--- config.mk ---
export PLATFORM = ihp-sg13g2
export DESIGN_NAME = mlp_mv_seq_ctrl_flat
export DESIGN_NICKNAME = d
export VERILOG_FILES = /design/src/rtl/mlp_mv_pkg.sv /design/src/rtl/mlp_mv_seq_ctrl_if.sv /design/src/rtl/mlp_mv_res_fifo.sv /design/src/rtl/mlp_mv_seq_ctrl.sv /design/src/flat_wrapper.sv
export SDC_FILE = /design/constraint.sdc
export NUM_CORES = 1
export LEC_CHECK = 0
export ABC_AREA = 0
export BUFFER_PORTS_ARGS = -buffer_cell sg13g2_buf_2
export CORE_ASPECT_RATIO = 0.8
export CORE_UTILIZATION = 52
export DETAILED_ROUTE_END_ITERATION = 8
export GPL_ROUTABILITY_DRIVEN = 1
export PLACE_DENSITY = 0.78
export SYNTH_ARGS = -nofsm -noshare
export SYNTH_HDL_FRONTEND = slang
export SYNTH_SLANG_ARGS = --single-unit
--- constraint.sdc ---
create_clock -name i_clk -period 3.55 [get_ports i_clk]
set_input_delay 0 -clock i_clk [delete_from_list [all_inputs] [get_ports i_clk]]
set_output_delay 0 -clock i_clk [all_outputs]
set_load 0.03 [all_outputs]
--- src/rtl/mlp_mv_pkg.sv ---
// ----------------------------------------------------------------------------
// mlp_mv_pkg : shared types and widths for the matrix-vector MLP sequencer
// rev 1.0
// ----------------------------------------------------------------------------
`default_nettype none

package mlp_mv_pkg;

  localparam int W_VEC  = 128;
  localparam int W_HALF = 64;
  localparam int W_SUM  = 48;

  typedef enum logic [2:0] {
    IDLE    = 3'd0,
    LOAD    = 3'd1,
    GAP     = 3'd2,
    COMPUTE = 3'd3,
    DRAIN   = 3'd4
  } t_mv_state;

endpackage

`default_nettype wire

--- src/rtl/mlp_mv_seq_ctrl_if.sv ---
// ----------------------------------------------------------------------------
// mlp_mv_seq_ctrl_if : job, vector, cascade and result signals of the sequencer
// rev 1.0
// ----------------------------------------------------------------------------
`default_nettype none

interface mlp_mv_seq_ctrl_if
  import mlp_mv_pkg::*;
#(
  parameter int RW = 10,
  parameter int AW = 11
) ();

  logic              i_start;
  logic [RW-1:0]     i_num_rows;
  logic [AW-1:0]     i_bram_base;
  logic              o_busy;
  logic              o_done;
  logic              o_err;
  logic [W_VEC-1:0]  i_vec_data;
  logic              i_vec_valid;
  logic              o_vec_ready;
  logic [W_HALF-1:0] o_wrdata;
  logic [W_HALF-1:0] o_bram_din2mlp;
  logic              o_first;
  logic              o_last;
  logic              o_pause;
  logic              o_bram_rden;
  logic [AW-1:0]     o_bram_rdaddr;
  logic              o_read;
  logic [W_SUM-1:0]  i_sum;
  logic              i_valid;
  logic [W_SUM-1:0]  o_res;
  logic              o_res_valid;
  logic              i_res_ready;

  modport master (
    input  i_start, i_num_rows, i_bram_base, i_vec_data, i_vec_valid,
           i_sum, i_valid, i_res_ready,
    output o_busy, o_done, o_err, o_vec_ready, o_wrdata, o_bram_din2mlp,
           o_first, o_last, o_pause, o_bram_rden, o_bram_rdaddr, o_read,
           o_res, o_res_valid
  );

  modport slave (
    output i_start, i_num_rows, i_bram_base, i_vec_data, i_vec_valid,
           i_sum, i_valid, i_res_ready,
    input  o_busy, o_done, o_err, o_vec_ready, o_wrdata, o_bram_din2mlp,
           o_first, o_last, o_pause, o_bram_rden, o_bram_rdaddr, o_read,
           o_res, o_res_valid
  );

endinterface

`default_nettype wire

--- src/rtl/mlp_mv_res_fifo.sv ---
// ----------------------------------------------------------------------------
// mlp_mv_res_fifo : synchronous result FIFO with occupancy count
// rev 1.0
// ----------------------------------------------------------------------------
`default_nettype none

module mlp_mv_res_fifo
  import mlp_mv_pkg::*;
#(
  parameter int DEPTH = 8,
  parameter int W     = W_SUM
) (
  input  logic                     clk,
  input  logic                     rst,
  input  logic                     push,
  input  logic [W-1:0]             din,
  input  logic                     pop,
  output logic [W-1:0]             dout,
  output logic                     empty,
  output logic                     full,
  output logic [$clog2(DEPTH):0]   count
);

  localparam int PW = $clog2(DEPTH);

  logic [W-1:0]  mem [DEPTH];
  logic [PW-1:0] wptr;
  logic [PW-1:0] rptr;
  logic          push_ok;
  logic          pop_ok;

  assign empty   = (count == '0);
  assign full    = (count == (PW+1)'(DEPTH));
  assign push_ok = push & ~full;
  assign pop_ok  = pop & ~empty;
  // Head is forced to zero when empty so the output is defined out of reset.
  assign dout    = empty ? '0 : mem[rptr];

  always_ff @(posedge clk) begin
    if (push_ok) begin
      mem[wptr] <= din;
    end
  end

  always_ff @(posedge clk or posedge rst) begin
    if (rst) begin
      wptr  <= '0;
      rptr  <= '0;
      count <= '0;
    end else begin
      if (push_ok) wptr <= wptr + PW'(1);
      if (pop_ok)  rptr <= rptr + PW'(1);
      count <= count + (PW+1)'(push_ok) - (PW+1)'(pop_ok);
    end
  end

endmodule

`default_nettype wire

--- src/rtl/mlp_mv_seq_ctrl.sv ---
// ----------------------------------------------------------------------------
// mlp_mv_seq_ctrl : vector load + credit-throttled row compute sequencer
// rev 1.0
// ----------------------------------------------------------------------------
`default_nettype none

module mlp_mv_seq_ctrl
  import mlp_mv_pkg::*;
#(
  parameter int M        = 6,
  parameter int RW       = 10,
  parameter int AW       = 11,
  parameter int FDEPTH   = 8,
  parameter int LOAD_GAP = 3
) (
  input  logic              i_clk,
  input  logic              i_reset,
  mlp_mv_seq_ctrl_if.master bus
);

  localparam int NW  = 2 * M;
  localparam int WCW = $clog2(NW);
  localparam int GW  = $clog2(LOAD_GAP + 2);
  localparam int CW  = $clog2(FDEPTH) + 1;

  t_mv_state         state;
  t_mv_state         state_nxt;
  logic [WCW-1:0]    wc;
  logic [GW-1:0]     gc;
  logic [RW-1:0]     row;
  logic [RW-1:0]     num_rows_q;
  logic [RW-1:0]     res_cnt;
  logic              half;
  logic [AW-1:0]     base_q;
  logic [CW-1:0]     outstanding;
  logic [CW-1:0]     fifo_count;
  logic              fifo_empty;
  logic              fifo_full;
  logic [W_SUM-1:0]  fifo_dout;
  logic              done_nxt;
  logic              done_q;
  logic              err_q;
  logic              vec_ready;
  logic              issue;
  logic              row_start;
  logic [W_HALF-1:0] wrdata_q;
  logic [W_HALF-1:0] din2mlp_q;
  logic              first_q;
  logic              last_q;
  logic              pause_q;
  logic              accept;
  logic              rx_phase;
  logic              push;
  logic              pop;
  logic              stray;
  logic              dec;
  logic              has_credit;
  logic              start_job;

  assign accept     = bus.i_vec_valid & vec_ready;
  assign rx_phase   = (state == COMPUTE) || (state == DRAIN);
  assign push       = bus.i_valid & rx_phase & ~fifo_full;
  assign pop        = bus.i_res_ready & ~fifo_empty;
  assign stray      = bus.i_valid & ~push;
  assign dec        = bus.i_valid & rx_phase & (outstanding != '0);
  // Results already queued plus rows in flight must never exceed FIFO space.
  assign has_credit = ({1'b0, fifo_count} + {1'b0, outstanding}) < (CW+1)'(FDEPTH);
  assign start_job  = (state == IDLE) & bus.i_start & (bus.i_num_rows != '0);

  always_ff @(posedge i_clk or posedge i_reset) begin
    if (i_reset) state <= IDLE;
    else         state <= state_nxt;
  end

  always_comb begin
    state_nxt = state;
    done_nxt  = 1'b0;
    vec_ready = 1'b0;
    issue     = 1'b0;
    row_start = 1'b0;
    case (state)
      IDLE: begin
        if (bus.i_start) begin
          if (bus.i_num_rows == '0) done_nxt  = 1'b1;
          else                      state_nxt = LOAD;
        end
      end
      LOAD: begin
        vec_ready = 1'b1;
        if (accept && (wc == WCW'(NW - 1))) state_nxt = GAP;
      end
      GAP: begin
        if (gc == GW'(LOAD_GAP)) state_nxt = COMPUTE;
      end
      COMPUTE: begin
        if (half) begin
          issue = 1'b1;
          if (row == num_rows_q - RW'(1)) state_nxt = DRAIN;
        end else if (has_credit) begin
          issue     = 1'b1;
          row_start = 1'b1;
        end
      end
      DRAIN: begin
        if (res_cnt == num_rows_q) begin
          done_nxt  = 1'b1;
          state_nxt = IDLE;
        end
      end
      default: state_nxt = IDLE;
    endcase
  end

  always_ff @(posedge i_clk or posedge i_reset) begin
    if (i_reset) begin
      wc          <= '0;
      gc          <= '0;
      row         <= '0;
      half        <= 1'b0;
      num_rows_q  <= '0;
      base_q      <= '0;
      res_cnt     <= '0;
      outstanding <= '0;
      done_q      <= 1'b0;
      err_q       <= 1'b0;
      wrdata_q    <= '0;
      din2mlp_q   <= '0;
      first_q     <= 1'b0;
      last_q      <= 1'b0;
      pause_q     <= 1'b0;
    end else begin
      done_q <= done_nxt;

      if (stray)                                err_q <= 1'b1;
      else if ((state == IDLE) && bus.i_start)  err_q <= 1'b0;

      if (start_job) begin
        num_rows_q <= bus.i_num_rows;
        base_q     <= bus.i_bram_base;
        wc         <= '0;
        gc         <= '0;
        row        <= '0;
        half       <= 1'b0;
        res_cnt    <= '0;
      end

      if (accept) wc <= (wc == WCW'(NW - 1)) ? '0 : wc + WCW'(1);
      if (state == GAP) gc <= gc + GW'(1);

      if (issue) begin
        half <= ~half;
        if (half) row <= row + RW'(1);
      end

      outstanding <= outstanding + CW'(row_start) - CW'(dec);
      if (push) res_cnt <= res_cnt + RW'(1);

      // Write port: data held through bubbles once the first word went out.
      if (accept) begin
        wrdata_q  <= bus.i_vec_data[W_HALF-1:0];
        din2mlp_q <= bus.i_vec_data[W_VEC-1:W_HALF];
        first_q   <= (wc == '0);
        last_q    <= (wc == WCW'(NW - 1));
        pause_q   <= 1'b0;
      end else if ((state == LOAD) && (wc != '0)) begin
        first_q   <= 1'b0;
        last_q    <= 1'b0;
        pause_q   <= 1'b1;
      end else begin
        wrdata_q  <= '0;
        din2mlp_q <= '0;
        first_q   <= 1'b0;
        last_q    <= 1'b0;
        pause_q   <= 1'b0;
      end
    end
  end

  mlp_mv_res_fifo #(
    .DEPTH (FDEPTH),
    .W     (W_SUM)
  ) u_res_fifo (
    .clk   (i_clk),
    .rst   (i_reset),
    .push  (push),
    .din   (bus.i_sum),
    .pop   (pop),
    .dout  (fifo_dout),
    .empty (fifo_empty),
    .full  (fifo_full),
    .count (fifo_count)
  );

  assign bus.o_busy         = (state != IDLE);
  assign bus.o_done         = done_q;
  assign bus.o_err          = err_q;
  assign bus.o_vec_ready    = vec_ready;
  assign bus.o_wrdata       = wrdata_q;
  assign bus.o_bram_din2mlp = din2mlp_q;
  assign bus.o_first        = first_q;
  assign bus.o_last         = last_q;
  assign bus.o_pause        = pause_q;
  assign bus.o_read         = issue;
  assign bus.o_bram_rden    = issue;
  assign bus.o_bram_rdaddr  = issue ? (base_q + AW'({row, half})) : '0;
  assign bus.o_res          = fifo_dout;
  assign bus.o_res_valid    = ~fifo_empty;

endmodule

`default_nettype wire

--- src/flat_wrapper.sv ---
// flat-port wrapper written by rule: the top's interface ports become plain ports
module mlp_mv_seq_ctrl_flat import mlp_mv_pkg::*;
#(
  parameter int M        = 6,
  parameter int RW       = 10,
  parameter int AW       = 11,
  parameter int FDEPTH   = 8,
  parameter int LOAD_GAP = 3
)
  (i_clk, i_reset, bus_i_start, bus_i_num_rows, bus_i_bram_base, bus_i_vec_data, bus_i_vec_valid, bus_i_sum, bus_i_valid, bus_i_res_ready, bus_o_busy, bus_o_done, bus_o_err, bus_o_vec_ready, bus_o_wrdata, bus_o_bram_din2mlp, bus_o_first, bus_o_last, bus_o_pause, bus_o_bram_rden, bus_o_bram_rdaddr, bus_o_read, bus_o_res, bus_o_res_valid);
  mlp_mv_seq_ctrl_if #(.RW(RW), .AW(AW)) bus_i ();
  input  logic i_clk;
  input  logic i_reset;
  input wire logic [$bits(bus_i.i_start)-1:0] bus_i_start;
  input wire logic [$bits(bus_i.i_num_rows)-1:0] bus_i_num_rows;
  input wire logic [$bits(bus_i.i_bram_base)-1:0] bus_i_bram_base;
  input wire logic [$bits(bus_i.i_vec_data)-1:0] bus_i_vec_data;
  input wire logic [$bits(bus_i.i_vec_valid)-1:0] bus_i_vec_valid;
  input wire logic [$bits(bus_i.i_sum)-1:0] bus_i_sum;
  input wire logic [$bits(bus_i.i_valid)-1:0] bus_i_valid;
  input wire logic [$bits(bus_i.i_res_ready)-1:0] bus_i_res_ready;
  output wire logic [$bits(bus_i.o_busy)-1:0] bus_o_busy;
  output wire logic [$bits(bus_i.o_done)-1:0] bus_o_done;
  output wire logic [$bits(bus_i.o_err)-1:0] bus_o_err;
  output wire logic [$bits(bus_i.o_vec_ready)-1:0] bus_o_vec_ready;
  output wire logic [$bits(bus_i.o_wrdata)-1:0] bus_o_wrdata;
  output wire logic [$bits(bus_i.o_bram_din2mlp)-1:0] bus_o_bram_din2mlp;
  output wire logic [$bits(bus_i.o_first)-1:0] bus_o_first;
  output wire logic [$bits(bus_i.o_last)-1:0] bus_o_last;
  output wire logic [$bits(bus_i.o_pause)-1:0] bus_o_pause;
  output wire logic [$bits(bus_i.o_bram_rden)-1:0] bus_o_bram_rden;
  output wire logic [$bits(bus_i.o_bram_rdaddr)-1:0] bus_o_bram_rdaddr;
  output wire logic [$bits(bus_i.o_read)-1:0] bus_o_read;
  output wire logic [$bits(bus_i.o_res)-1:0] bus_o_res;
  output wire logic [$bits(bus_i.o_res_valid)-1:0] bus_o_res_valid;
  assign bus_i.i_start = bus_i_start;
  assign bus_i.i_num_rows = bus_i_num_rows;
  assign bus_i.i_bram_base = bus_i_bram_base;
  assign bus_i.i_vec_data = bus_i_vec_data;
  assign bus_i.i_vec_valid = bus_i_vec_valid;
  assign bus_i.i_sum = bus_i_sum;
  assign bus_i.i_valid = bus_i_valid;
  assign bus_i.i_res_ready = bus_i_res_ready;
  assign bus_o_busy = bus_i.o_busy;
  assign bus_o_done = bus_i.o_done;
  assign bus_o_err = bus_i.o_err;
  assign bus_o_vec_ready = bus_i.o_vec_ready;
  assign bus_o_wrdata = bus_i.o_wrdata;
  assign bus_o_bram_din2mlp = bus_i.o_bram_din2mlp;
  assign bus_o_first = bus_i.o_first;
  assign bus_o_last = bus_i.o_last;
  assign bus_o_pause = bus_i.o_pause;
  assign bus_o_bram_rden = bus_i.o_bram_rden;
  assign bus_o_bram_rdaddr = bus_i.o_bram_rdaddr;
  assign bus_o_read = bus_i.o_read;
  assign bus_o_res = bus_i.o_res;
  assign bus_o_res_valid = bus_i.o_res_valid;
  mlp_mv_seq_ctrl #(.M(M), .RW(RW), .AW(AW), .FDEPTH(FDEPTH), .LOAD_GAP(LOAD_GAP)) u_core (.i_clk(i_clk), .i_reset(i_reset), .bus(bus_i));
endmodule
## Word-level counts from Yosys, hierarchy flattened

Memories as Yosys holds them, arrays and structs flattened.
Cells that the tools add are included.

- Memories: 1
- Flip-flop bits (word level): 199
- Output and inout bits: 197
- RAM bits: 384
- Word-level logic and storage cells: 126

- Eq/ne operators: 17
- Reductions and logical operators: 18
- Magnitude comparators: 1
- Bitwise gates (word level): 14
- Add/sub/neg operators: 13
- Muxes and demuxes: 43

Memory list:

| name | depth | bits a word | rd ports | clocked after memory_dff | wr ports | RTL line | text |
|---|---|---|---|---|---|---|---|
| u_core.u_res_fifo.mem | 8 | 48 | 1 | 0 | 1 | mlp_mv_res_fifo.sv:26 | `logic [W-1:0] mem [DEPTH];` |

Operators by type and width:

| kind | number |
|---|---|
| $mux 64 | 3 |
| $mux 10 | 5 |
| $mux 48 | 1 |
| $mux 3 | 9 |
| $add 10x1->10 const B | 2 |
| $eq 10x10->1 | 2 |
| $mux 1 | 19 |
| $pmux 3 s5 | 1 |
| $mux 4 | 3 |
| $add 11x11->11 | 1 |
| $mux 11 | 1 |
| $and 1x1->1 | 10 |
| $logic_not 10->1 | 1 |
| $reduce_bool 10->1 | 1 |
| $reduce_bool 2->1 | 5 |
| $sub 10x1->10 const B | 1 |
| $add 3x1->3 const B | 3 |
| $eq 3x2->1 const B | 3 |
| $add 4x1->4 | 2 |
| $eq 4x4->1 const B | 2 |
| $logic_not 4->1 | 2 |
| $ne 2x1->1 const B | 4 |
| $ne 2x2->1 const B | 4 |
| $reduce_bool 4->1 | 2 |
| 13 further kinds | 19 |

## Longest topological paths before layout

Gate-level depths: netlist of run 1.

- Word-level depth: 7
- Depth in mapped cells: 13
- Depth with buffers taken out: 7

## Cells and area by module

From an unflattened synthesis of run 1, not the netlist that was laid out.

- Cell total of the unflattened synthesis: 2020
- Area, all modules: 48197.8 um^2

Modules (own cells, without submodules):

| module | times used | area an instance (um^2) | cells each |
|---|---|---|---|
| mlp_mv_res_fifo | 1 | 32720.9 | 1164 |
| mlp_mv_seq_ctrl | 1 | 15476.9 | 856 |

## Least setup slack after synthesis of run 1

OpenSTA, ideal clock, no wires.

- Path kind: register -> register
- From: register u_core.state[2]
- To: memory u_core.u_res_fifo.mem[4][27] in the netlist's numbering
- Buffers on the path: 6
- Arrival time: 1.386 ns
- Stages on the path, launching flop included: 14
- Setup slack: 2.042 ns
- Cells stage by stage: dfrbpq_1 buf_8 nand3b_1 buf_4 o21ai_1 and2_1 and2_1 buf_8 nand2_2 nor3_2 buf_8 buf_16 buf_16 mux2_1

- Word-level cells in the longest chain between the ends: 7

Ends and longest elaborated chain:

| item | RTL line | text |
|---|---|---|
| from (decl) | mlp_mv_seq_ctrl.sv:26 | `t_mv_state state;` |
| from (signal assigned) | mlp_mv_seq_ctrl.sv:72 | `else state <= state_nxt;` |
| $eq 3x2->1 or $eq 3x3->1 (tied branches) | mlp_mv_seq_ctrl.sv:61 | `assign rx_phase = (state == COMPUTE) \|\| (state == DRAIN);` |
| $logic_or 1x1->1 (*) | mlp_mv_seq_ctrl.sv:61 |  |
| $and 1x1->1 (*) (2 in series) | mlp_mv_seq_ctrl.sv:62 | `assign push = bus.i_valid & rx_phase & ~fifo_full;` |
| $and 1x1->1 (*) | mlp_mv_res_fifo.sv:34 | `assign push_ok = push & ~full;` |
| $mux 1 (*) | mlp_mv_res_fifo.sv:40 | `if (push_ok) begin` |
| $mux 1 (not written as such) (*) | mlp_mv_res_fifo.sv:41 | `mem[wptr] <= din;` |
| to (decl) | mlp_mv_res_fifo.sv:26 |  |

Mark *: on every way between the ends. The rest lies on a longest branch, timed or not.

## Final worst setup path of run 1

- From: register u_core.state[2]
- To: memory u_core.u_res_fifo.mem[2][11] in the netlist's numbering

Same word-level chain as after synthesis.

==> results of run 1 <==
==> layout by cell type (no fill, tap or decap), types with 4 or more instances in the layout <==
master         instances
inv_1                147
nor3_2                 5
tiehi                384
mux2_1               409
xnor2_1               34
a221oi_1               7
buf_2                409
o21ai_1               41
and2_1                 9
nand3b_1               4
buf_1                184
nand4_1                8
and3_1                 4
xor2_1                21
mux4_1                96
or2_1                  7
nand2b_1              59
nor3_1                16
and4_1                 4
a21oi_1               69
nand3_1               20
a21o_1                12
buf_16                97
nand2_1               87
nor2b_1               13
dfrbpq_1             583
dlygate4sd3_1        201
a22oi_1              133
nor2_1                55
nor4_1                14
==> area by class of cell <==
class                   instances  area [µm²]  area share [%]
clock inverters                 1        5.44         0.00874
clock buffers                  97        4400            7.07
flip-flops and latches        583       28600            45.9
inverters                     147         802            1.29
tie cells                     384        2790            4.48
repair buffers                798        8400            13.5
multi-input cells            1134       17300            27.8
==> kinds of logic after synthesis <==
kind of cell / share of synthesized area [%]
flops: 57.7
xor+xnor: 1.61
other cells: 0.0147
compound gates: 5.44
buf+inv: 7.33
simple gates: 5.52
mux: 22.4
==> what timing repair did <==
action                     CTS  global route
hold buffers               201             0
setup endpoints to repair    0             0
hold endpoints to repair   541             0
==> per-stage QoR <==
stage,hold slack (ns),cells,worst slack (ns),power [mW],utilization (%)
finish,0.0192,3144,0.887,25.3,66.4
global route,0.000784,3144,0.676,26.2,66.4
CTS,0.00210,3144,0.927,25.2,66.4
detailed placement,0.174,2845,0.926,19.1,58.2
global placement,0.164,2845,1.08,18.9,58.2
floorplan,0.0956,2496,1.63,17.5,-
==> flip-flops by register name, indices dropped and copies added, names as in the netlist, 3 cells and up <==
signal and count:
u_core.state 3, u_core.bus.o_wrdata 64, u_core.gc 3, u_core.base_q 11, u_core.bus.o_bram_din2mlp 64, u_core.num_rows_q 10, u_core.row 10, u_core.u_res_fifo.count 4
u_core.wc 4, u_core.u_res_fifo.wptr 3, u_core.res_cnt 10, u_core.outstanding 4, u_core.u_res_fifo.rptr 3, u_core.u_res_fifo.mem 384
==> report_power, final <==
part	internal, mW	switching, mW	total, mW
Clock	3.97	2.02	5.99
Combinational	3.36	2.80	6.16
Sequential	12.1	1.01	13.1
Total	19.4	5.84	25.3
==> per-layer routing <==
layer / track usage, % / wire, µm / vias to the layer above
Metal1: - / - / 9599
Metal2: 30.0 / 58500 / 9365
Metal3: 16.3 / 41900 / 830
Metal4: 1.02 / 7260 / 15
Metal5: 0 / 124 / -
==> critical path: stages, from the launching register on <==
cell and delay (ns):
dfrbpq_1 0.23, nand3b_1 0.32, o21ai_1 0.16, nand3_1 0.36, nor4_1 0.76, buf_4 0.35, buf_2 0.18, mux2_1 0.19
==> how the worst min path moves through the flow <==
stage,from,to,slack (ns)
after CTS,bus_i_start,u_core.bus.o_done,0.002
after detailed placement,bus_i_bram_base[3],u_core.base_q[3],0.17
final,bus_i_start,u_core.bus.o_err,0.02
after floorplan,bus_i_bram_base[3],u_core.base_q[3],0.1
after global routing,bus_i_start,u_core.bus.o_done,0.0008
after global placement,bus_i_bram_base[7],u_core.base_q[7],0.16
==> results by group, run 1 <==
Timing
  – Final setup fails: 0
  – Clock skew: approximately 0.014 ns
  – Max-fanout violation count: 1
  – Period utilisation layout: 75.0%
  – RSZ-0062 raised after global routing: no
  – Slew Limit Fails: 0
  – Setup TNS: 0 ns
  – Fmax: about 380 MHz
  – Worst-Margin Slew: 0.839 ns
  – Crit path time final: around 2.7 ns
  – Worst slew margin: about two thirds
  – Final Hold Violating Endpoints: 0

Route
  – DRT iter0 DRCs: ~1.3k
  – Initial DRT Pass Iterations: 5
  – Routed len/inst: between 30 and 40 µm
  – Drt via density: roughly 6.3
  – Final WL: roughly 110,000 µm
  – Post-route ant nets: 0
  – Remaining DRCs: 0
  – Via count: ~20k

Clock tree
  – TritonCTS buffer count: 90
  – H-tree depth: 4
  – Post-CTS Resized: 0
  – TritonCTS clock tree: done
  – Worst skew pair latency: ~0.33 ns
  – Clock Path Buffers: 3
  – Postcts setup bufs: 0
  – Clk slew on worst S/H paths: ~0.020 ns
  – CTS sink cnt: roughly 580
  – Root Buffer: buf_16

Critical path
  – CP startpoint: u_core.state[2]
  – R2R depth: 7
  – Worst r2r src: u_core.state[2]
  – Worst r2r dst: u_core.u_res_fifo.mem[2][11]
  – Critical Path RT: about 3.8 ns
  – Worst setup endpoint: u_core.u_res_fifo.mem[2][11]
  – Arr. time, crit path: 2.86 ns
  – CP Capture Type: flop
  – Critical Path Fanout Max: 8
  – CP startpoint kind: flop
  – R2r setup slk: ~0.89 ns
  – Critical path class: flop to flop

Floorplan
  – Core Footprint: 93,800 µm²
  – Tap cells: 0
  – Initial Utilization: a little over half
  – Die span in x: around 380 µm
  – Row cnt: 72
  – I/O pin cnt: 400
  – Die Area: roughly 120,000 µm²
  – Die height: between 300 and 400 µm

Placed design
  – Detailed placement HPWL: roughly 76,000 µm
  – Placed Area: 54,600 µm²
  – RePlAce Congestion: slightly below 0.5
  – IO Port Bufs: 399

Pwr
  – VDD IR-drop max: 9.50 mV
  – Power Density: between 400 and 500 nW/µm²
  – Leak: around 2500 nW

Synthesis
  – Dominant cell type by area after synthesis: dfrbpq_1
  – Yosys warnings: 1
  – Synthesized cell area: between 40,000 and 50,000 µm²
  – Top FF cell, synth: dfrbpq_1
  – Syn_area_per_cell: roughly 23 µm²
  – Register area share after synthesis: between 50% and 60%
  – Register bit total from synthesis: between 500 and 600
  – Synth top cells by count: dfrbpq_1 (583), mux2_1 (409), buf_1 (164)
  – Count of cell types in the netlist: 36
  – Synth top area cells: dfrbpq_1 (58%), mux2_1 (15%), mux4_1 (7.4%), a22oi_1 (2.9%), buf_1 (2.4%)
  – Post-synth top area share: 57.7%
  – Count leader, synth: dfrbpq_1
  – Post-Syn Instances: roughly 2.1k

Status
  – Failing checks: max-fanout violations
  – Outcome: finished with violations

GRT
  – Number of global-route vias before repair: 20.6k
  – Total Routing Usage GR: roughly 12%
  – Initial antenna violation count: 1
  – First-pass GRT wire length: approximately 160,000 µm
  – Overflow after GRT: 0
  – Largest net degree at the start of global routing: 17

Layout
  – Syn-to-layout area delta: 25.8%
  – Antenna Cells: 0
  – Share of layout cells above drive strength 1: ~17%
  – Design Area, Final: 62,300 µm²
  – Final net count: approximately 3.3k
  – Number of fill cells: between 3k and 4k

Min path
  – HP Class: primary input to flop
  – Hold depth: 4

Flow run
  – Max cap viols: 0
Note: power is estimated with default switching activity, not from simulation.
==> run 2: changes to the inputs <==
Settings changed: CORE_UTILIZATION 52 to 57, PLACE_DENSITY 0.78 to 0.82.
Clock period 3.55 ns to 2.6 ns, I/O delays scaled along.
==> results by group, run 2 (synthesis results as in run 1) <==
Route
  – Final WL: 113,000 µm (was 108,000 µm)
  – Metal4 WL: 9130 µm (was 7260 µm)
  – Post-route ant nets: 0 (unchanged)
  – Routed Metal3 length: 42,200 µm (was 41,900 µm)
  – Via count: 20.3k (was 19.8k)
  – Remaining DRCs: 0 (unchanged)
  – Drt via density: 6.43 (was 6.30)
  – Routed len/inst: 35.8 µm (was 34.3 µm)
  – DRT iter0 DRCs: 1,683 (was 1,301)
  – DRT Metal2 WL: 61,800 µm (was 58,500 µm)
  – Initial DRT Pass Iterations: 5 (unchanged)

Layout
  – Max reg flops: 384 (unchanged)
  – Syn-to-layout area delta: 26.1% (was 25.8%)
  – Most frequent cells in the layout: dfrbpq_1 (583), buf_2 (420), mux2_1 (409) (was dfrbpq_1 (583), mux2_1 (409), buf_2 (409))
  – Design Area, Final: 62,400 µm² (was 62,300 µm²)
  – Leading cell type in the layout, fill and taps excluded: dfrbpq_1 (unchanged)
  – Number of fill cells: 3,221 (was 3,944)
  – Final net count: 3,361 (was 3,341)
  – Share of layout cells above drive strength 1: 16.7% (was 16.5%)
  – Register area: 28,600 µm² (unchanged)
  – Multi-input gate area: 17,300 µm² (unchanged)
  – Fin cells: 3,164 (was 3,144)
  – Register bank with the most flops: u_core.u_res_fifo.mem (unchanged)
  – Util after Layout: 72.8% (was 66.4%)
  – Antenna Cells: 0 (unchanged)

Timing
  – Period utilisation layout: approximately 84%
  – Final worst slack: 0.422 ns (was 0.887 ns)
  – Max-fanout violation count: 1 (unchanged)
  – Slew Limit Fails: 0 (unchanged)
  – Worst slew margin: 77.2% (was 66.5%)
  – Clock skew: 0.0170 ns (was 0.0142 ns)
  – RSZ-0062 raised after global routing: no (unchanged)
  – Fmax: 459 MHz
  – Final Hold Violating Endpoints: 0 (unchanged)
  – Final setup fails: 0 (unchanged)
  – Crit path time final: about 2.2 ns
  – Hold Slack: 0.158 ns (was 0.0192 ns)
  – Setup TNS: 0 ns (unchanged)
  – Worst-Margin Slew: 0.572 ns (was 0.839 ns)

Floorplan
  – Initial Utilization: 57.7% (was 52.8%)
  – Row cnt: 69 (was 72)
  – Die height: 299 µm (was 311 µm)
  – Die span in x: 364 µm (was 380 µm)
  – Die Area: 109,000 µm² (was 118,000 µm²)
  – Tap cells: 0 (unchanged)
  – Core Footprint: 85,800 µm² (was 93,800 µm²)
  – I/O pin cnt: 400 (unchanged)

Status
  – Outcome: finished with violations (unchanged)
  – Failing checks: max-fanout violations (unchanged)

Pwr
  – Power Density: 557 nW/µm² (was 406 nW/µm²)
  – Pwr Total: 34.8 mW (was 25.3 mW)
  – VDD IR-drop max: 16.5 mV (was 9.50 mV)
  – Leak: 2020 nW (was 2510 nW)

Placed design
  – IO Port Bufs: 399 (unchanged)
  – Placed Area: 54,700 µm² (was 54,600 µm²)
  – Detailed placement HPWL: 76,400 µm (was 75,900 µm)
  – Placed Instances: 2,864 (was 2,845)
  – RePlAce Congestion: 0.506 (was 0.491)
  – Setup WS pre-CTS: 0.677 ns (was 0.926 ns)

Critical path
  – Critical path class: flop to output port (was flop to flop)
  – Critical Path RT: 2.60 ns (was 3.75 ns)
  – Worst r2r dst: u_core.u_res_fifo.mem[2][41] (was u_core.u_res_fifo.mem[2][11])
  – R2r setup slk: 0.60 ns (was 0.89 ns)
  – Arr. time, crit path: 2.18 ns (was 2.86 ns)
  – Critical Path Fanout Max: 8 (unchanged)
  – CP startpoint kind: flop (unchanged)
  – CP Capture Type: output port (was flop)
  – R2R depth: 7 (unchanged)
  – Worst r2r src: u_core.state[2] (unchanged)

GRT
  – Grt peak-use layer: Metal2 (unchanged)
  – Initial antenna violation count: 0 (was 1)
  – GR Layer Usage Metal3: 17.8% (was 16.3%)
  – Number of global-route vias before repair: 20.8k (was 20.6k)
  – Metal4 Track Usage GR: 1.65% (was 1.02%)
  – First-pass GRT wire length: 167,000 µm (was 161,000 µm)
  – Largest net degree at the start of global routing: 17 (unchanged)
  – Metal2 usage: 35.2% (was 30.0%)
  – Total Routing Usage GR: 13.2% (was 11.5%)
  – Overflow after GRT: 0 (unchanged)

Clock tree
  – Root Buffer: buf_16 (unchanged)
  – Post-cts hold buffer count: 202 (was 201)
  – TritonCTS buffer count: 90 (unchanged)
  – Postcts setup bufs: 0 (unchanged)
  – H-tree depth: 4 (unchanged)
  – TritonCTS clock tree: done (unchanged)
  – Post-CTS Resized: 0 (unchanged)
  – CTS sink cnt: 583 (unchanged)
  – Worst skew pair latency: 0.34 ns (was 0.33 ns)
  – Clock Path Buffers: 3 (unchanged)
  – Clk slew on worst S/H paths: 0.03 ns (was 0.02 ns)

Min path
  – HP Class: primary input to async pin (was primary input to flop)

Flow run
  – Max cap viols: 0 (unchanged)
==> run 2: changes by cell type in the layout (fill, tap and decap cells not counted) <==
| cell | previous run | this run |
|---|---|---|
| buf_1 | 184 | 195 |
| buf_2 | 409 | 420 |
| buf_4 | 3 | 0 |
| dlygate4sd3_1 | 201 | 202 |
==> run 2: cell type report <==
class	instances	area share, %
repair buffers	818	13.7
tie cells	384	4.47
clock inverters	1	0.00872
clock buffers	97	7.05
inverters	147	1.28
multi-input cells	1134	27.7
flip-flops and latches	583	45.8
==> run 2: routing by layer <==
layer   up-vias  part of all wire [%]
Metal5        -                 0.041
Metal4       12                   8.1
Metal3      982                    37
Metal2     9709                    55
Metal1     9629                     -
==> run 2: critical path: stages, from the launching register on <==
cell and delay [ns]:
dfrbpq_1 0.25, nor3_1 0.16, nor2b_1 0.51, buf_2 0.31, buf_2 0.18, buf_1 0.19, a21oi_1 0.11, buf_2 0.15
==> run 2: worst max path at each step <==
| stage | from | endpoint | slack [ns] | cells after the start |
|---|---|---|---|---|
| finish | u_core.u_res_fifo.count[2] | bus_o_res[37] | 0.42 | 7 |
| global placement | u_core.state[2] | u_core.u_res_fifo.mem[4][17] | 0.75 | 8 |
| global route | u_core.u_res_fifo.count[2] | bus_o_res[37] | 0.26 | 7 |
| floorplan | i_reset | u_core.base_q[0] | 0.68 | 1 |
| detailed placement | u_core.state[2] | u_core.u_res_fifo.mem[2][13] | 0.68 | 7 |
| CTS | u_core.u_res_fifo.count[2] | bus_o_res[37] | 0.40 | 7 |
==> run 2: report_power, final <==
group,internal (mW),switching (mW),total [mW]
clock network,5.42,2.79,8.21
registers,16.6,1.45,18.0
logic,4.61,3.92,8.54
total,26.6,8.17,34.8
==> run 3: changes to the inputs <==
Clock period 2.6 ns to 2.2 ns, I/O delays scaled along.
==> results by group, run 3 (synthesis results as in run 1) <==
Critical path
  – CP Capture Type: flop (was output port)
  – Buf/Inv on CP: 4 (unchanged)
  – Top delay family on crit path: buffers and inverters (unchanged)
  – Critical path class: flop to flop (was flop to output port)
  – Slowest stage cell, crit path: buf_1 (was nor2b_1)
  – CP startpoint kind: flop (unchanged)
  – Slowest stage delay, CP: 0.26 ns (was 0.51 ns)
  – CP Cell Sequence: inv_1 > o21ai_1 > nand3_1 > buf_4 > nor4_1 > buf_2 > buf_1 > mux2_1 (was nor3_1 > nor2b_1 > buf_2 > buf_2 > buf_1 > a21oi_1 > buf_2)
  – Critical Path Fanout Max: 8 (unchanged)
  – Arr. time, crit path: 2.14 ns (was 2.18 ns)
  – Critical Path RT: 2.41 ns (was 2.60 ns)

Flow run
  – Max cap viols: 0 (unchanged)

Clock tree
  – H-tree depth: 4 (unchanged)
  – Clock Path Buffers: 3 (unchanged)
  – TritonCTS buffer count: 90 (unchanged)
  – Post-CTS Resized: 0 (unchanged)
  – Root Buffer: buf_16 (unchanged)
  – Worst skew pair latency: 0.34 ns (about the same)
  – Postcts setup bufs: 0 (unchanged)
  – TritonCTS clock tree: done (unchanged)
  – CTS sink cnt: 583 (unchanged)
  – Clk slew on worst S/H paths: 0.02 ns (was 0.03 ns)

Timing
  – Max-fanout violation count: 1 (unchanged)
  – Slew Limit Fails: 0 (unchanged)
  – Crit path time final: 1.93 ns
  – Period utilisation layout: approximately 90%
  – Worst slew margin: 83.6% (was 77.2%)
  – Fmax: 518 MHz
  – Final setup fails: 0 (unchanged)
  – Setup TNS: 0 ns (unchanged)
  – Final Hold Violating Endpoints: 0 (unchanged)
  – RSZ-0062 raised after global routing: no (unchanged)
  – Clock skew: 0.0260 ns (was 0.0170 ns)
  – Worst-Margin Slew: 0.411 ns (was 0.572 ns)

Layout
  – Max reg flops: 384 (unchanged)
  – Final net count: 3,375 (was 3,361)
  – Syn-to-layout area delta: 26.5% (was 26.1%)
  – Leading cell type in the layout, fill and taps excluded: dfrbpq_1 (unchanged)
  – Fin cells: 3,179 (was 3,164)
  – Register bank with the most flops: u_core.u_res_fifo.mem (unchanged)
  – Number of fill cells: 3,194 (was 3,221)
  – Share of layout cells above drive strength 1: 17.2% (was 16.7%)
  – Most frequent cells in the layout: dfrbpq_1 (583), buf_2 (434), mux2_1 (409) (was dfrbpq_1 (583), buf_2 (420), mux2_1 (409))

GRT
  – First-pass GRT wire length: 171,000 µm (was 167,000 µm)
  – Largest net degree at the start of global routing: 17 (unchanged)
  – Total Routing Usage GR: 13.6% (was 13.2%)
  – Number of global-route vias before repair: 21.0k (was 20.8k)
  – Overflow after GRT: 0 (unchanged)
  – Initial antenna violation count: 0 (unchanged)

Floorplan
  – Row cnt: 69 (unchanged)
  – Core Footprint: 85,800 µm² (unchanged)
  – Tap cells: 0 (unchanged)
  – Initial Utilization: 57.7% (unchanged)
  – Die span in x: 364 µm (unchanged)
  – Die height: 299 µm (unchanged)
  – Die Area: 109,000 µm² (unchanged)
  – I/O pin cnt: 400 (unchanged)

Route
  – Remaining DRCs: 0 (unchanged)
  – DRT iter0 DRCs: 1,799 (was 1,683)
  – Initial DRT Pass Iterations: 4 (was 5)
  – Routed Metal3 length: 42,800 µm (was 42,200 µm)
  – Drt via density: 6.42 (was 6.43)
  – Via count: 20.4k (was 20.3k)
  – Metal4 WL: 8670 µm (was 9130 µm)
  – Routed len/inst: 36.4 µm (was 35.8 µm)
  – DRT Metal2 WL: 64,300 µm (was 61,800 µm)
  – Final WL: 116,000 µm (was 113,000 µm)
  – Post-route ant nets: 0 (unchanged)

Pwr
  – Leak: 2010 nW (was 2020 nW)
  – Switching share of power: 23.8% (was 23.5%)
  – Clock share of power: 23.7% (was 23.6%)
  – Logic gate share of total power: 24.6% (about the same)
  – Net switching power: 9.83 mW (was 8.17 mW)
  – Reg power frac: 51.6% (was 51.8%)
  – Power Density: 660 nW/µm² (was 557 nW/µm²)
  – Int Pwr: 31.5 mW (was 26.6 mW)
  – VDD IR-drop max: 8.69 mV (was 16.5 mV)

Status
  – Outcome: finished with violations (unchanged)
  – Failing checks: max-fanout violations (unchanged)

Placed design
  – RePlAce Congestion: 0.514 (was 0.506)
  – IO Port Bufs: 399 (unchanged)
  – Detailed placement HPWL: 76,300 µm (was 76,400 µm)
  – Placed Instances: 2,876 (was 2,864)

Min path
  – HP Class: primary input to async pin (unchanged)
## run 3: changes by cell type in the layout (fill, tap and decap cells not counted), sizes merged
cell         delta
antennanp       +1
buf            +12
dlygate4sd3     +2
## run 3: final cells by class
class | instances | area, µm² | area share (%)
repair buffers | 832 | 8750 | 14.0
flip-flops and latches | 583 | 28600 | 45.6
tie cells | 384 | 2790 | 4.45
clock buffers | 97 | 4400 | 7.03
multi-input cells | 1134 | 17300 | 27.6
diodes | 1 | 5.44 | 0.00869
inverters | 147 | 802 | 1.28
clock inverters | 1 | 5.44 | 0.00869
## run 3: repair_timing
item                                    4_1_cts  5_1_grt
hold endpoints to repair                    541        0
hold buffers                                204        0
endpoints found under the setup margin        0        0
## run 3: path summary, 6_finish.rpt
check                              startpoint                       endpoint  slack, ns  depth (start not counted)
hold reg to reg                  u_core.gc[2]                   u_core.gc[2]       0.31                          2
min in group i_clk         bus_i_bram_base[7]               u_core.base_q[7]       0.22                          4
hold / removal                        i_reset              u_core.bus.o_done       0.12                          3
setup reg to reg              u_core.state[2]   u_core.u_res_fifo.mem[2][17]       0.27                          8
setup / recovery              u_core.state[2]   u_core.u_res_fifo.mem[2][17]       0.27                          8
max in group asynchronous             i_reset  u_core.bus.o_bram_din2mlp[44]       1.35                          5
## run 3: through the flow
stage	util, %	hold WS, ns	area, µm²	power [mW]	setup WS, ns
after floorplan	-	0.0956	52300	28.3	0.279
after global placement	64.0	0.162	54900	30.5	0.327
after detailed placement	64.0	0.167	54900	30.9	0.261
after CTS	73.0	0.0690	62600	40.8	0.225
after global routing	73.0	0.0767	62600	42.6	0.0775
final	73.0	0.116	62600	41.3	0.270
## run 3: power by group through the flow
stage          clock network [mW]  registers [mW]  logic [mW]
2_1_floorplan                   0            20.8        7.49
3_3_place_gp                    0            21.1        9.40
3_5_place_dp                    0            21.3        9.63
4_1_cts                      9.58            21.2        9.97
5_1_grt                      10.2            21.6        10.8
6_report                     9.80            21.3        10.2
## run 3: layer usage
metal | up-vias | part of all wire [%] | GRT usage (%)
Metal5 | - | 0.029 | 0
Metal3 | 906 | 37 | 18.2
Metal4 | 6 | 7.5 | 1.98
Metal2 | 9818 | 56 | 36.0
Metal1 | 9664 | - | -
## run 3: tightest hold or removal path: cells and delay by family
kind	cells	cell delay (ns)
buffers and inverters	3	0.30
